$ cat src/rtl/pipe_addsub_if.sv
// Operand/result handshake bundle for pipe_addsub.
// Master drives operands and out_ready; slave returns results.
interface pipe_addsub_if #(
  parameter int WIDTH = 32,
  parameter int TAG_W = 5
);
  logic             in_valid;
  logic             in_ready;
  logic [WIDTH-1:0] a;
  logic [WIDTH-1:0] b;
  logic             sub;
  logic [TAG_W-1:0] tag_in;
  logic             out_valid;
  logic             out_ready;
  logic [WIDTH-1:0] sum;
  logic             cout;
  logic             ovf;
  logic             zero;
  logic [TAG_W-1:0] tag_out;

  modport master (
    output in_valid, a, b, sub, tag_in, out_ready,
    input  in_ready, out_valid, sum, cout, ovf, zero, tag_out
  );

  modport slave (
    input  in_valid, a, b, sub, tag_in, out_ready,
    output in_ready, out_valid, sum, cout, ovf, zero, tag_out
  );
endinterface

$ cat src/rtl/pipe_addsub.sv
// Bit-sliced pipelined adder/subtractor: one WIDTH/STAGES slice per stage,
// carry registered between stages, global stall on output backpressure.
module pipe_addsub #(
  parameter int WIDTH  = 32,
  parameter int STAGES = 4,
  parameter int TAG_W  = 5
) (
  input logic          clk,
  input logic          rst,
  pipe_addsub_if.slave bus
);

  localparam int SW = WIDTH / STAGES;
  localparam int L  = STAGES - 1;
  localparam int NR = (STAGES > 1) ? STAGES - 1 : 1;

  logic             adv;

  logic             rv [NR];
  logic             rc [NR];
  logic [WIDTH-1:0] rs [NR];
  logic [WIDTH-1:0] ra [NR];
  logic [WIDTH-1:0] rb [NR];
  logic [TAG_W-1:0] rt [NR];

  logic             vi [STAGES];
  logic             ci [STAGES];
  logic             co [STAGES];
  logic [WIDTH-1:0] si [STAGES];
  logic [WIDTH-1:0] ai [STAGES];
  logic [WIDTH-1:0] bi [STAGES];
  logic [WIDTH-1:0] ns [STAGES];
  logic [TAG_W-1:0] ti [STAGES];

  logic             ov_q;
  logic [WIDTH-1:0] sum_q;
  logic             cout_q;
  logic             ovf_q;
  logic             zero_q;
  logic [TAG_W-1:0] tag_q;

  assign adv          = !ov_q || bus.out_ready;
  assign bus.in_ready = adv;
  assign bus.out_valid = ov_q;
  assign bus.sum      = sum_q;
  assign bus.cout     = cout_q;
  assign bus.ovf      = ovf_q;
  assign bus.zero     = zero_q;
  assign bus.tag_out  = tag_q;

  for (genvar g = 0; g < STAGES; g++) begin : g_st
    localparam logic [WIDTH-1:0] M = WIDTH'({SW{1'b1}}) << (g * SW);
    logic [SW:0] add;

    if (g == 0) begin : g_in
      assign vi[g] = bus.in_valid;
      assign ci[g] = bus.sub;
      assign si[g] = '0;
      assign ai[g] = bus.a;
      assign bi[g] = bus.sub ? ~bus.b : bus.b;
      assign ti[g] = bus.tag_in;
    end else begin : g_rg
      assign vi[g] = rv[g-1];
      assign ci[g] = rc[g-1];
      assign si[g] = rs[g-1];
      assign ai[g] = ra[g-1];
      assign bi[g] = rb[g-1];
      assign ti[g] = rt[g-1];
    end

    assign add = {1'b0, ai[g][g*SW +: SW]}
               + {1'b0, bi[g][g*SW +: SW]}
               + {{SW{1'b0}}, ci[g]};
    assign co[g] = add[SW];
    assign ns[g] = (si[g] & ~M)
                 | (WIDTH'(add[SW-1:0]) << (g * SW));
  end

  always_ff @(posedge clk) begin
    if (rst) begin
      for (int s = 0; s < NR; s++) begin
        rv[s] <= 1'b0;
        rc[s] <= 1'b0;
        rs[s] <= '0;
        ra[s] <= '0;
        rb[s] <= '0;
        rt[s] <= '0;
      end
      ov_q   <= 1'b0;
      sum_q  <= '0;
      cout_q <= 1'b0;
      ovf_q  <= 1'b0;
      zero_q <= 1'b0;
      tag_q  <= '0;
    end else if (adv) begin
      for (int s = 0; s < L; s++) begin
        rv[s] <= vi[s];
        if (vi[s]) begin
          rc[s] <= co[s];
          rs[s] <= ns[s];
          ra[s] <= ai[s];
          rb[s] <= bi[s];
          rt[s] <= ti[s];
        end
      end
      ov_q <= vi[L];
      if (vi[L]) begin
        sum_q  <= ns[L];
        cout_q <= co[L];
        // a^b^sum at the MSB recovers the carry into the MSB
        ovf_q  <= co[L] ^ ai[L][WIDTH-1]
                ^ bi[L][WIDTH-1] ^ ns[L][WIDTH-1];
        zero_q <= (ns[L] == '0);
        tag_q  <= ti[L];
      end
    end
  end

endmodule

$ cat src/flat_wrapper.sv
// flat-port wrapper written by rule: the top's interface ports become plain ports
module pipe_addsub_flat 
#(
  parameter int WIDTH  = 32,
  parameter int STAGES = 4,
  parameter int TAG_W  = 5
)
  (clk, rst, bus_in_valid, bus_a, bus_b, bus_sub, bus_tag_in, bus_out_ready, bus_in_ready, bus_out_valid, bus_sum, bus_cout, bus_ovf, bus_zero, bus_tag_out);
  pipe_addsub_if #(.WIDTH(WIDTH), .TAG_W(TAG_W)) bus_i ();
  input logic clk;
  input logic rst;
  input wire logic [$bits(bus_i.in_valid)-1:0] bus_in_valid;
  input wire logic [$bits(bus_i.a)-1:0] bus_a;
  input wire logic [$bits(bus_i.b)-1:0] bus_b;
  input wire logic [$bits(bus_i.sub)-1:0] bus_sub;
  input wire logic [$bits(bus_i.tag_in)-1:0] bus_tag_in;
  input wire logic [$bits(bus_i.out_ready)-1:0] bus_out_ready;
  output wire logic [$bits(bus_i.in_ready)-1:0] bus_in_ready;
  output wire logic [$bits(bus_i.out_valid)-1:0] bus_out_valid;
  output wire logic [$bits(bus_i.sum)-1:0] bus_sum;
  output wire logic [$bits(bus_i.cout)-1:0] bus_cout;
  output wire logic [$bits(bus_i.ovf)-1:0] bus_ovf;
  output wire logic [$bits(bus_i.zero)-1:0] bus_zero;
  output wire logic [$bits(bus_i.tag_out)-1:0] bus_tag_out;
  assign bus_i.in_valid = bus_in_valid;
  assign bus_i.a = bus_a;
  assign bus_i.b = bus_b;
  assign bus_i.sub = bus_sub;
  assign bus_i.tag_in = bus_tag_in;
  assign bus_i.out_ready = bus_out_ready;
  assign bus_in_ready = bus_i.in_ready;
  assign bus_out_valid = bus_i.out_valid;
  assign bus_sum = bus_i.sum;
  assign bus_cout = bus_i.cout;
  assign bus_ovf = bus_i.ovf;
  assign bus_zero = bus_i.zero;
  assign bus_tag_out = bus_i.tag_out;
  pipe_addsub #(.WIDTH(WIDTH), .STAGES(STAGES), .TAG_W(TAG_W)) u_core (.clk(clk), .rst(rst), .bus(bus_i));
endmodule
$ cat config.mk
export PLATFORM = asap7
export DESIGN_NAME = pipe_addsub_flat
export DESIGN_NICKNAME = d
export VERILOG_FILES = /design/src/rtl/pipe_addsub_if.sv /design/src/rtl/pipe_addsub.sv /design/src/flat_wrapper.sv
export SDC_FILE = /design/constraint.sdc
export NUM_CORES = 1
export LEC_CHECK = 0
export BUFFER_PORTS_ARGS = -buffer_cell BUFx4_ASAP7_75t_R
export CAP_MARGIN = 20
export CORE_ASPECT_RATIO = 0.6
export CORE_MARGIN = 2
export CORE_UTILIZATION = 40
export CORNER = TC
export CTS_CLUSTER_DIAMETER = 15
export DETAILED_ROUTE_END_ITERATION = 16
export RECOVER_POWER = 100
export SLEW_MARGIN = 10
export SYNTH_ARGS = -nofsm -noshare
export SYNTH_HDL_FRONTEND = slang
export SYNTH_SLANG_ARGS = --single-unit
$ cat constraint.sdc
# times in ps, capacitances in fF
create_clock -name clk -period 710 [get_ports clk]
set_input_delay 106.5 -clock clk [delete_from_list [all_inputs] [get_ports clk]]
set_output_delay 106.5 -clock clk [all_outputs]
set_load 2 [all_outputs]
## Yosys cells after proc, flatten, opt, wreduce, memory -nomap -nowiden

Memory sizes are Yosys's and may differ from the RTL's. A register that Yosys moved wholly into a read port is not among the register bits.
Index checks and enable logic that the tools add are counted.

- Bitwise operators: 25
- $add $sub $neg: 8
- Muxes and demuxes: 36
- Reductions and logical operators: 4

Operator list:

| kind | count |
|---|---|
| two-way mux 32 bit | 10 |
| adder 8 x 8 -> 9 bit | 4 |
| adder 9 x 1 -> 9 bit | 4 |
| zero test 32 bit | 1 |
| NOT 32 bit | 1 |
| bitwise OR 24 x 32 -> 32 bit | 1 |
| bitwise OR 32 x 16 -> 32 bit | 1 |
| bitwise OR 32 x 24 -> 32 bit | 1 |
| two-way mux 1 bit | 23 |
| bitwise OR 1 bit | 18 |
| two-way mux 5 bit | 3 |
| bitwise XOR 1 bit | 3 |
| AND reduction 2 bit | 1 |
| zero test 1 bit | 1 |
| logical OR 1 bit | 1 |

- Bits in writable memories: 309
- Memories kept: 6
- Word-level logic and storage cells: 84
- Input bits: 74
- Output and inout bits: 42
- Flip-flop bits (word level): 36

Memory list:

| memory | depth | bits a word | read ports | clocked after Yosys merged registers in | wr ports | line | RTL |
|---|---|---|---|---|---|---|---|
| u_core.ra | 3 | 32 | 3 | 0 | 3 | pipe_addsub.sv:22 | `logic [WIDTH-1:0] ra [NR];` |
| u_core.rb | 3 | 32 | 3 | 0 | 3 | pipe_addsub.sv:23 | `logic [WIDTH-1:0] rb [NR];` |
| u_core.rs | 3 | 32 | 3 | 0 | 3 | pipe_addsub.sv:21 | `logic [WIDTH-1:0] rs [NR];` |
| u_core.rt | 3 | 5 | 3 | 1 | 3 | pipe_addsub.sv:24 | `logic [TAG_W-1:0] rt [NR];` |
| u_core.rc | 3 | 1 | 3 | 0 | 3 | pipe_addsub.sv:20 | `logic rc [NR];` |
| u_core.rv | 3 | 1 | 3 | 0 | 3 | pipe_addsub.sv:19 | `logic rv [NR];` |

## Depth between registers and ports, before layout

Gate-level depths: netlist of run 1.

- Depth after elaboration: 6
- Depth in mapped cells: 13
- Gate-level depth less buffers: 13

## Worst setup path after synthesis of run 1

Ideal clock, no wire load.

- Path kind: input-to-reg
- Start: in bus_sub
- End: mem u_core.rs[0][6]
- Required time: 688.8 ps
- Arrival: 458.7 ps
- Buffers on the path: 3
- Setup time: 21.2 ps
- Stages: 11
- Setup slack: 230.1 ps
- Cell sequence: BUFx3 -> BUFx6f -> BUFx2 -> XNOR2x2 -> FAx1 -> FAx1 -> FAx1 -> MAJx2 -> MAJx2 -> XNOR2x2 -> OAI21x1

RTL lines:

| what | line | RTL |
|---|---|---|
| start, declared | flat_wrapper.sv:15 | `input wire logic [$bits(bus_i.sub)-1:0] bus_sub;` |
| end, declared | pipe_addsub.sv:21 |  |

==> results by group, run 1 <==
Die
  – Initial cell density of the core: 40.8%
  – Chip Width: 27.3 µm
  – Full die area: 492 µm²
  – Top-level port count: 116
  – Number of cell rows: 51
  – Floorplan die height: 18.0 µm
  – Area of the core: 320 µm²

Synth
  – Mean area per synthesized cell: 0.150 µm²
  – Seq/Total Area, Yosys: 46.0%
  – Synthesized netlist net count: 963
  – YS warnings: 1
  – Fraction of synthesis flops using an asynchronous set or reset pin: 0%
  – Area of the mapped netlist: 131 µm²
  – Synth top area share: 46.0%
  – Cell count after synthesis: 873
  – Cell type with the largest total area after synthesis: DFFHQNx1_ASAP7_75t_R
  – Number of different library cells in the post-synthesis netlist: 34
  – Cell with the most instances after synthesis: DFFHQNx1_ASAP7_75t_R
  – Total of flip-flops plus latches after synthesis: 206
  – Top post-synthesis cells by area: DFFHQNx1_ASAP7_75t_R (46%), OAI21x1_ASAP7_75t_R (8.2%), OAI22x1_ASAP7_75t_R (5.1%)
  – Top flip-flop cell by instance count after synthesis: DFFHQNx1_ASAP7_75t_R
  – Cell types with the highest counts after synthesis: DFFHQNx1_ASAP7_75t_R (206), OAI21x1_ASAP7_75t_R (92), INVx1_ASAP7_75t_R (86)

Route
  – Number of detailed-route iterations in the first pass: 4
  – M3 Routed Length: 908 µm
  – M4 wirelength from detailed routing: 231 µm
  – Detailed-route via count: 7,834
  – Residual DRC count: 0
  – Detailed router's first-iteration violation count: 241
  – Vias per std cell: 7.43
  – Routed Wire Length: 2560 µm
  – Remaining number of nets flagged by the antenna check after routing: 0
  – Detailed-route wire length per cell: 2.43 µm
  – WL M2: 1330 µm

STA
  – Number of max-slew violations in the final report: 162
  – Worst slew pin tran: 495 ps
  – Final worst path period share: 73.3%
  – Max Clk Rate: 1920 MHz
  – Sum Neg Setup Slack: 0 ps
  – Max_slew headroom: -54.5%
  – Final critical delay including setup and external delays: 520 ps
  – Setup repair after global routing missed its margin: no
  – Setup violation total in the final timing report: 0
  – Final Hold Fails: 0
  – Worst setup skew after layout: 8.02 ps

Global routing
  – Via count of the first global-routing pass: 6,860
  – Global-route total usage across every layer: 6.17%
  – Wire length of the first global-routing pass: 3940 µm
  – Maximum number of pins on one net before global-route repair: 83
  – Final global-route overflow total: 0

Final layout
  – Final antenna diode count: 0
  – Number of filler instances in the final layout: 1,555
  – Area Overhead vs Synth: 11.5%
  – Proportion of layout cells with a drive suffix above 1: 34.0%
  – Fin nets: 1,038

Min path
  – Hold path startpoint: u_core.rs[0][33]
  – Type of the most critical hold path: flop to flop
  – Hold path endpoint: u_core.rs[0][65]
  – WHS Path Cells: 1

Clocking
  – Total number of H-tree levels: 1
  – TritonCTS Buffers: 13
  – Total number of clock tree sinks: 206
  – CTS tree: done
  – Post-CTS sizing: 0
  – Post-CTS repair timing setup buffer count: 0
  – Clock buffer depth: 3
  – CTS root buf: BUFx8_ASAP7_75t_R
  – Hold buffer count at cts: 0
  – Worst-Skew Late Latency: 80 ps
  – Clock-pin slew of the registers on the worst-case setup and hold paths: 17 ps

Placement
  – HPWL after DPL: 1880 µm
  – Placer congestion estimate: 0.546
  – Number of port buffers: 115

Pwr
  – Total power per unit cell area: 5290 nW/µm²
  – Net Switching: 0.000192 W
  – Internal power: 0.000579 W
  – Final Power: 0.000771 W
  – Clock power frac: 32.8%
  – Net switching fraction of the power: 24.9%
  – Combinational cell fraction of total power: 15.8%
  – Flop pwr share: 51.4%
  – Max VDD drop: 1550 µV
  – Static leakage: 132 nW

Critical path
  – Critical path arrival: 581 ps
  – Startpoint class of the critical path: primary input
  – Maximum fanout count along the critical path: 78
  – Critical Path Start: rst
  – RR Startpoint: u_core.bus.out_valid
  – Kind of critical path: primary input to flop
  – Element type at the critical path end: flop
  – Number of cells on the worst reg-to-reg path: 4
  – Endpoint required time on the critical path: 770 ps
  – Reg2Reg Capture Point: u_core.rt[0][3]
  – R2R setup slack: 207 ps

Flow run
  – Number of violations of the max-capacitance limit: 0

Outcome
  – Failing checks: max-slew violations
  – Run status: finished with violations
==> layout by cell type, fill, tap and decap left out, types with 2 or more instances in the layout <==
master                Yosys  final
AND2x2_ASAP7_75t_R        4      4
AND3x1_ASAP7_75t_R       14     14
AND4x1_ASAP7_75t_R        5      5
AND5x1_ASAP7_75t_R        4      4
AO21x1_ASAP7_75t_R       17     17
AO221x1_ASAP7_75t_R       2      2
AO31x2_ASAP7_75t_R        2      2
AOI211x1_ASAP7_75t_R      5      5
AOI21x1_ASAP7_75t_R      14     14
BUFx16f_ASAP7_75t_R       0     10
BUFx2_ASAP7_75t_R        47     12
BUFx4_ASAP7_75t_R         0    114
BUFx4f_ASAP7_75t_R        0      3
BUFx8_ASAP7_75t_R         0      3
DFFHQNx1_ASAP7_75t_R    206    206
FAx1_ASAP7_75t_R         16     16
INVx1_ASAP7_75t_R        86     87
MAJx2_ASAP7_75t_R        16     16
NAND2x1_ASAP7_75t_R      43     43
NOR2x1_ASAP7_75t_R        5      6
OA211x2_ASAP7_75t_R      44     44
OA21x2_ASAP7_75t_R       47     47
OA22x2_ASAP7_75t_R        5      5
OAI21x1_ASAP7_75t_R      92     92
OAI22x1_ASAP7_75t_R      46     46
OR2x2_ASAP7_75t_R         4      4
OR3x1_ASAP7_75t_R        64     64
OR4x1_ASAP7_75t_R         2      2
XNOR2x1_ASAP7_75t_R       5      5
XNOR2x2_ASAP7_75t_R      37     37
XOR2x2_ASAP7_75t_R       19     19
==> critical path, stage by stage <==
cell and delay [ps]:
BUFx2_ASAP7_75t_R 67, OR3x1_ASAP7_75t_R 85, BUFx2_ASAP7_75t_R 152, OA21x2_ASAP7_75t_R 70
==> power by group through the flow <==
stage                     Clock (W)  Combinational, W  Sequential [W]
final                      0.000253          0.000122        0.000396
after global routing       0.000265          0.000128        0.000397
after CTS                  0.000256          0.000121        0.000397
after detailed placement          0          0.000121        0.000408
after global placement            0          0.000120        0.000408
after floorplan                   0         0.0000967        0.000404
==> registers in the layout, indices dropped and copies added (netlist names) <==
register	count
u_core.bus.ovf	1
u_core.bus.out_valid	1
u_core.rc	3
u_core.bus.tag_out	5
u_core.rb	48
u_core.rt	15
u_core.bus.sum	32
u_core.rv	3
u_core.bus.zero	1
u_core.rs	48
u_core.ra	48
u_core.bus.cout	1
==> layout make-up <==
| cell class | count | area [µm²] | area share [%] |
|---|---|---|---|
| timing repair buffer | 124 | 12.4 | 8.50 |
| tap | 102 | 2.97 | 2.04 |
| clock buffer | 20 | 4.74 | 3.25 |
| inverter | 87 | 3.81 | 2.61 |
| sequential | 206 | 60.1 | 41.2 |
| multi-input combinational | 516 | 61.7 | 42.4 |
==> stage by stage <==
stage | std cells | utilization (%) | setup WS [ps] | hold WS, ps | cell area, µm²
2_1_floorplan | 873 | - | 230 | 49.3 | 131
3_3_place_gp | 1035 | 44.1 | 245 | 51.6 | 141
3_5_place_dp | 1035 | 44.1 | 242 | 51.8 | 141
4_1_cts | 1055 | 45.6 | 281 | 47.7 | 146
5_1_grt | 1055 | 45.5 | 178 | 49.4 | 146
6_report | 1055 | 45.5 | 190 | 47.1 | 146
==> cells by family after synthesis <==
group           after synthesis  synth area share, %
compound gates              276                 25.5
xor+xnor                     62                 7.68
fa+ha+maj                    32                 4.11
buf+inv                     151                 6.74
flops                       206                 46.0
simple gates                146                 9.99
==> routing by layer <==
| metal | global-route usage, % | vias to the layer above | part of all wire, % |
|---|---|---|---|
| M3 | 8.56 | 364 | 35 |
| M1 | - | 3085 | - |
| M6 | 0 | 0 | 0 |
| M2 | 18.4 | 4306 | 52 |
| M4 | 2.37 | 79 | 9.0 |
| M5 | 1.38 | 0 | 3.6 |
| M7 | 0 | - | 0 |
==> worst max-delay path by stage <==
stage	to	slack (ps)	cells after the start
detailed placement	u_core.rs[0][6]	242	9
global route	u_core.ra[0][26]	178	5
CTS	u_core.rs[0][87]	281	13
floorplan	u_core.rs[0][6]	230	11
finish	u_core.rt[0][3]	190	4
global placement	u_core.rs[0][6]	245	9
Note: power is estimated with default switching activity, not from simulation.
==> run 2, diff against run 1 <==
==> constraint.sdc (replaced) <==
# times in ps, capacitances in fF
create_clock -name clk -period 534 [get_ports clk]
set_input_delay 80.1 -clock clk [delete_from_list [all_inputs] [get_ports clk]]
set_output_delay 80.1 -clock clk [all_outputs]
set_load 2 [all_outputs]
==> results by group, run 2 (same netlist as run 1, synthesis figures left out) <==
Outcome
  – Run status: finished with violations
  – Failing checks: max-slew violations

Placement
  – HPWL after DPL: 1880 µm (-0.32%)
  – Number of port buffers: 115 (unchanged)
  – Placer congestion estimate: 0.535 (-1.9%)

Critical path
  – Kind of critical path: flop to flop
  – Element type at the critical path end: flop
  – Maximum fanout count along the critical path: 30 (-62%)
  – Startpoint class of the critical path: flop
  – Critical path arrival: 510 ps (-71 ps)
  – Endpoint required time on the critical path: 600 ps (-170 ps)

Final layout
  – Final antenna diode count: 0 (unchanged)
  – Fin nets: 1,040 (+0.19%)
  – Utilization of the core after routing: 45.6% (+0.19 points)
  – Most used cells in the layout excluding fill and tap cells: DFFHQNx1_ASAP7_75t_R (206), BUFx4_ASAP7_75t_R (113), OAI21x1_ASAP7_75t_R (92)
  – Largest registers: u_core.ra x48, u_core.rb x48, u_core.rs x48
  – Most common cell after layout, fill and taps aside: DFFHQNx1_ASAP7_75t_R
  – Proportion of layout cells with a drive suffix above 1: 34.1% (+0.14 points)
  – Area Overhead vs Synth: 12.0%

STA
  – Max_slew headroom: -14.4% (+40 points)
  – Number of max-slew violations in the final report: 30 (-81%)
  – Max Clk Rate: 2250 MHz
  – Sum Neg Setup Slack: 0 ps (unchanged)
  – Setup violation total in the final timing report: 0 (unchanged)
  – Setup repair after global routing missed its margin: no
  – Final worst path period share: 83.1%
  – Worst slew pin tran: 366 ps (-128 ps)
  – Final critical delay including setup and external delays: 443 ps
  – Final Hold Fails: 0 (unchanged)
  – Worst setup skew after layout: 7.68 ps (-0.335 ps)
  – Final hold slack: 26.9 ps (-20.2 ps)

Die
  – Number of cell rows: 51 (unchanged)
  – Area of the core: 320 µm² (unchanged)
  – Full die area: 492 µm² (unchanged)
  – Chip Width: 27.3 µm (unchanged)
  – Initial cell density of the core: 40.8% (unchanged)
  – Top-level port count: 116 (unchanged)
  – Floorplan die height: 18.0 µm (unchanged)

Route
  – Detailed router's first-iteration violation count: 265 (+10%)
  – Residual DRC count: 0 (unchanged)
  – Vias per std cell: 7.37 (-0.75%)
  – Detailed-route via count: 7,790 (-0.56%)
  – Routed Wire Length: 2530 µm (-1.0%)
  – Number of detailed-route iterations in the first pass: 4 (unchanged)
  – Remaining number of nets flagged by the antenna check after routing: 0 (unchanged)
  – Detailed-route wire length per cell: 2.40 µm (-1.2%)

Pwr
  – Total power per unit cell area: 7040 nW/µm² (+33%)
  – Max VDD drop: 2300 µV (+48%)
  – Final Power: 0.00103 W (+34%)
  – Static leakage: 133 nW (+0.66%)

Clocking
  – CTS tree: done
  – Worst-Skew Late Latency: 80 ps (about the same)
  – Post-CTS repair timing setup buffer count: 0 (unchanged)
  – CTS root buf: BUFx8_ASAP7_75t_R
  – Total number of clock tree sinks: 206 (unchanged)
  – Clock buffer depth: 3 (unchanged)
  – Post-CTS sizing: 0 (unchanged)
  – Hold buffer count at cts: 0 (unchanged)
  – Clock-pin slew of the registers on the worst-case setup and hold paths: 19 ps (+2 ps)
  – TritonCTS Buffers: 13 (unchanged)
  – Total number of H-tree levels: 1 (unchanged)

Global routing
  – Wire length of the first global-routing pass: 3890 µm (-1.3%)
  – Maximum number of pins on one net before global-route repair: 104 (+25%)
  – Final global-route overflow total: 0 (unchanged)
  – Global-route total usage across every layer: 6.06% (-0.11 points)
  – Via count of the first global-routing pass: 6,888 (+0.41%)

Min path
  – Type of the most critical hold path: primary input to flop

Flow run
  – Number of violations of the max-capacitance limit: 0 (unchanged)
## run 2: final cells by class
cell class,instances,area (µm²)
clock buffers,19,4.65
clock inverters,1,0.379
repair buffers,126,12.7
flip-flops and latches,206,60.1
inverters,87,3.81
well taps,102,2.97
multi-input cells,516,61.7
fillers,1560,174
## run 2: report_power, final
group	leakage, nW	internal [W]	switching [W]
combinational	79.4	0.0000858	0.0000750
sequential	45.9	0.000500	0.0000263
clock	7.41	0.000183	0.000159
total	133	0.000769	0.000260
## run 2: per-layer routing
| layer | vias to the layer above | global-route usage [%] | wire [µm] |
|---|---|---|---|
| M1 | 3090 | - | - |
| M2 | 4282 | 17.9 | 1320 |
| M3 | 340 | 8.56 | 901 |
| M4 | 78 | 2.27 | 206 |
| M5 | 0 | 1.42 | 101 |
| M6 | 0 | 0 | 0 |
| M7 | - | 0 | 0 |
## run 2: worst paths after layout
kind	from	slack (ps)	endpoint	cells after the start
hold / removal	bus_a[8]	27	u_core.ra[0][8]	2
hold reg to reg	u_core.rb[0][63]	47	u_core.rb[0][95]	1
setup / recovery	u_core.bus.out_valid	91	u_core.rc[0][2]	5
setup reg to reg	u_core.bus.out_valid	91	u_core.rc[0][2]	5
## run 2: critical path: stages (launching register included)
cell                  delay (ps)
DFFHQNx1_ASAP7_75t_R          57
NOR2x1_ASAP7_75t_R            34
INVx1_ASAP7_75t_R             50
AO21x1_ASAP7_75t_R           115
BUFx2_ASAP7_75t_R            125
OAI22x1_ASAP7_75t_R           30
## run 2: per-stage QoR
stage / instances / setup WS (ps) / area [µm²]
after floorplan: 873 / 80.5 / 131
after global placement: 1037 / 94.4 / 142
after detailed placement: 1037 / 92.0 / 142
after CTS: 1057 / 120 / 147
after global routing: 1057 / 72.4 / 146
final: 1057 / 90.5 / 146
==> run 3, diff against run 2 <==
--- a/config.mk
+++ b/config.mk
@@ -5,6 +5,7 @@
 export SDC_FILE = /design/constraint.sdc
 export NUM_CORES = 1
 export LEC_CHECK = 0
+export ABC_AREA = 1
 export BUFFER_PORTS_ARGS = -buffer_cell BUFx4_ASAP7_75t_R
 export CAP_MARGIN = 20
 export CORE_ASPECT_RATIO = 0.6
==> constraint.sdc (replaced) <==
# times in ps, capacitances in fF
create_clock -name clk -period 400 [get_ports clk]
set_input_delay 60 -clock clk [delete_from_list [all_inputs] [get_ports clk]]
set_output_delay 60 -clock clk [all_outputs]
set_load 2 [all_outputs]
==> results by group, run 3 <==
Synth
  – YS warnings: 1 (unchanged)
  – Synthesized netlist net count: 1,096 (+14%)
  – Mean area per synthesized cell: 0.132 µm² (-12%)
  – Area of the mapped netlist: 133 µm² (+1.6%)
  – Cell with the most instances after synthesis: INVx1_ASAP7_75t_R
  – Cell count after synthesis: 1,006 (+15%)
  – Synth top area share: 45.3% (-0.72 points)
  – Top post-synthesis cells by area: DFFHQNx1_ASAP7_75t_R (45%), AO32x1_ASAP7_75t_R (9.8%), INVx1_ASAP7_75t_R (7.4%)
  – Cell type with the largest total area after synthesis: DFFHQNx1_ASAP7_75t_R
  – Top flip-flop cell by instance count after synthesis: DFFHQNx1_ASAP7_75t_R
  – Fraction of synthesis flops using an asynchronous set or reset pin: 0% (unchanged)
  – Cell types with the highest counts after synthesis: INVx1_ASAP7_75t_R (225), DFFHQNx1_ASAP7_75t_R (206), AO32x1_ASAP7_75t_R (111)
  – Number of different library cells in the post-synthesis netlist: 38 (+12%)
  – Total of flip-flops plus latches after synthesis: 206 (unchanged)
  – Seq/Total Area, Yosys: 45.3% (-0.72 points)

Global routing
  – Via count of the first global-routing pass: 8,016 (+16%)
  – Maximum number of pins on one net before global-route repair: 101 (-2.9%)
  – Wire length of the first global-routing pass: 4130 µm (+6.1%)
  – Final global-route overflow total: 0 (unchanged)
  – Global-route total usage across every layer: 6.28% (+0.22 points)

Route
  – M3 Routed Length: 1250 µm (+39%)
  – Top layer in use: M5
  – Remaining number of nets flagged by the antenna check after routing: 0 (unchanged)
  – WL M2: 1090 µm (-18%)
  – Residual DRC count: 0 (unchanged)
  – Routed Wire Length: 2640 µm (+4.1%)
  – Vias per std cell: 7.22 (-2.0%)
  – Detailed-route via count: 8,640 (+11%)
  – M4 wirelength from detailed routing: 173 µm (-16%)
  – Detailed router's first-iteration violation count: 279 (+5.3%)
  – Number of detailed-route iterations in the first pass: 4 (unchanged)
  – Detailed-route wire length per cell: 2.20 µm (-8.0%)

Critical path
  – Element type at the critical path end: flop
  – CP dominant cell by count: FAx1_ASAP7_75t_R
  – Maximum fanout count along the critical path: 2 (-93%)
  – Kind of critical path: flop to flop
  – Cell-by-cell listing of the critical path: INVx2, FAx1, INVx1, AO22x1, OA22x2, AO21x1, AO22x2, FAx1, INVx1, FAx1, INVx1, FAx1, OR3x1, OAI21x1
  – Startpoint class of the critical path: flop
  – Critical path's largest stage delay: 54 ps (-71 ps)
  – Cell type of the slowest stage on the worst timing path: DFFHQNx1_ASAP7_75t_R
  – Critical path arrival: 461 ps (-49 ps)
  – Endpoint required time on the critical path: 464 ps (-136 ps)

Pwr
  – Max VDD drop: 3080 µV (+34%)
  – Net Switching: 0.000332 W (+28%)
  – Static leakage: 137 nW (+3.1%)
  – Clock power frac: 35.5% (+2.3 points)
  – Total power per unit cell area: 8980 nW/µm² (+28%)
  – Net switching fraction of the power: 24.8% (-0.45 points)
  – Final Power: 0.00134 W (+30%)
  – Internal power: 0.00101 W (+31%)
  – Combinational cell fraction of total power: 14.3% (-1.3 points)
  – Flop pwr share: 50.3% (-0.9 points)

Placement
  – Number of port buffers: 115 (unchanged)
  – HPWL after DPL: 1950 µm (+4.1%)
  – Placer congestion estimate: 0.541 (+1.0%)

STA
  – Number of max-slew violations in the final report: 0 (-100%)
  – Max_slew headroom: 42.3% (+57 points)
  – Final worst path period share: 99.1% (+16 points)
  – Sum Neg Setup Slack: 0 ps (unchanged)
  – Setup violation total in the final timing report: 0 (unchanged)
  – Final Hold Fails: 0 (unchanged)
  – Final critical delay including setup and external delays: 396 ps (-47.0 ps)
  – Worst slew pin tran: 185 ps (-182 ps)
  – Worst setup skew after layout: 6.50 ps (-1.18 ps)
  – Max Clk Rate: 2520 MHz (+12%)
  – Setup repair after global routing missed its margin: yes

Clocking
  – Clock buffer depth: 3 (unchanged)
  – CTS root buf: BUFx8_ASAP7_75t_R
  – Total number of H-tree levels: 1 (unchanged)
  – TritonCTS Buffers: 13 (unchanged)
  – Clock-pin slew of the registers on the worst-case setup and hold paths: 19 ps (about the same)
  – Worst-Skew Late Latency: 80 ps (about the same)
  – CTS tree: done
  – Total number of clock tree sinks: 206 (unchanged)
  – Hold buffer count at cts: 0 (unchanged)

Die
  – Area of the core: 323 µm² (+0.70%)
  – Top-level port count: 116 (unchanged)
  – Chip Width: 27.5 µm (+0.67%)
  – Full die area: 498 µm² (+1.3%)
  – Initial cell density of the core: 41.1% (+0.36 points)
  – Floorplan die height: 18.1 µm (+0.61%)
  – Number of cell rows: 51 (unchanged)

Final layout
  – Most used cells in the layout excluding fill and tap cells: INVx1_ASAP7_75t_R (223), DFFHQNx1_ASAP7_75t_R (206), BUFx4_ASAP7_75t_R (115)
  – Proportion of layout cells with a drive suffix above 1: 26.9% (-7.3 points)
  – Largest registers: u_core.ra x48, u_core.rb x48, u_core.rs x48
  – Fin nets: 1,179 (+13%)
  – Final antenna diode count: 0 (unchanged)
  – Area Overhead vs Synth: 12.3%
  – Most common cell after layout, fill and taps aside: INVx1_ASAP7_75t_R

Flow run
  – Number of violations of the max-capacitance limit: 0 (unchanged)

Min path
  – Type of the most critical hold path: primary input to flop

Outcome
  – Run status: finished, final reports clean
-- run 3: cell types whose count changed after synthesis, moves of 15 or more --
cell	change
INVx1_ASAP7_75t_R	+139
AOI21x1_ASAP7_75t_R	+15
XOR2x2_ASAP7_75t_R	+26
AO32x1_ASAP7_75t_R	+111
AND3x1_ASAP7_75t_R	+24
XNOR2x2_ASAP7_75t_R	-29
AND2x2_ASAP7_75t_R	+17
AO21x1_ASAP7_75t_R	+36
NOR2x1_ASAP7_75t_R	+23
OAI21x1_ASAP7_75t_R	-61
MAJx2_ASAP7_75t_R	-15
OA211x2_ASAP7_75t_R	-43
OR3x1_ASAP7_75t_R	-49
OAI22x1_ASAP7_75t_R	-41
-- run 3: layout make-up --
class	instances	area, µm²
clock buffer	19	4.84
fill	1638	174
clock inverter	1	0.408
tap	102	2.97
sequential	206	60.1
multi-input combinational	506	57.2
inverter	229	10.1
timing repair buffer	133	13.4
-- run 3: path summary, 6_finish.rpt --
path / start / end / slack (ps) / depth (start not counted)
worst max-delay path: u_core.ra[0][48] / u_core.rs[0][87] / 4 / 14
worst min-delay path: bus_tag_in[4] / u_core.rt[0][4] / 10 / 2
worst min register to register: u_core.rc[0][2] / u_core.rc[0][2] / 52 / 1
worst max register to register: u_core.ra[0][48] / u_core.rs[0][87] / 4 / 14
-- run 3: routing by layer --
layer	GRT usage [%]	vias to the layer above
M1	-	3453
M2	14.6	4713
M3	12.5	352
M4	1.78	122
M5	1.72	0
M6	0	0
M7	0	-
-- run 3: worst max-delay path, delay by kind of cell (launching register included) --
kind / cells / cell delay, ps
DFF: 1 / 54
and+or+nand+nor: 1 / 35
adders and majority gates: 4 / 113
buffers and inverters: 4 / 64
AOI/OAI and AO/OA: 5 / 115
-- run 3: what timing repair did --
| action | in CTS | in global routing |
|---|---|---|
| resized for setup | 2 | 0 |
| pin swaps | 0 | 3 |
| endpoints found under the setup margin | 1 | 2 |
| setup buffers | 0 | 2 |
-- run 3: power by group through the flow --
stage          logic [W]  clock network, W  registers (W)
6_report        0.000191          0.000474       0.000672
5_1_grt         0.000202          0.000499       0.000672
4_1_cts         0.000194          0.000480       0.000673
3_5_place_dp    0.000194                 0       0.000693
3_3_place_gp    0.000193                 0       0.000693
2_1_floorplan   0.000154                 0       0.000691
-- run 3: through the flow --
step	hold slack, ps	instances	instance area (µm²)	util (%)	setup WS, ps
5_1_grt	6.47	1196	149	46.2	-16.9
3_5_place_dp	52.3	1174	144	44.6	1.22
2_1_floorplan	50.2	1006	133	-	-3.40
3_3_place_gp	51.8	1174	144	44.6	3.03
6_report	9.64	1196	149	46.2	3.54
4_1_cts	8.65	1194	149	46.2	0.205
-- run 3: cell families (layout without fill, tap and decap cells) --
logic type / after synthesis / after routing / share of synthesized area (%)
xor+xnor: 53 / 53 / 6.41
fa+ha+maj: 17 / 17 / 2.56
flops: 206 / 206 / 45.3
simple gates: 147 / 147 / 10.2
buf+inv: 294 / 382 / 11.6
compound gates: 289 / 289 / 24.0
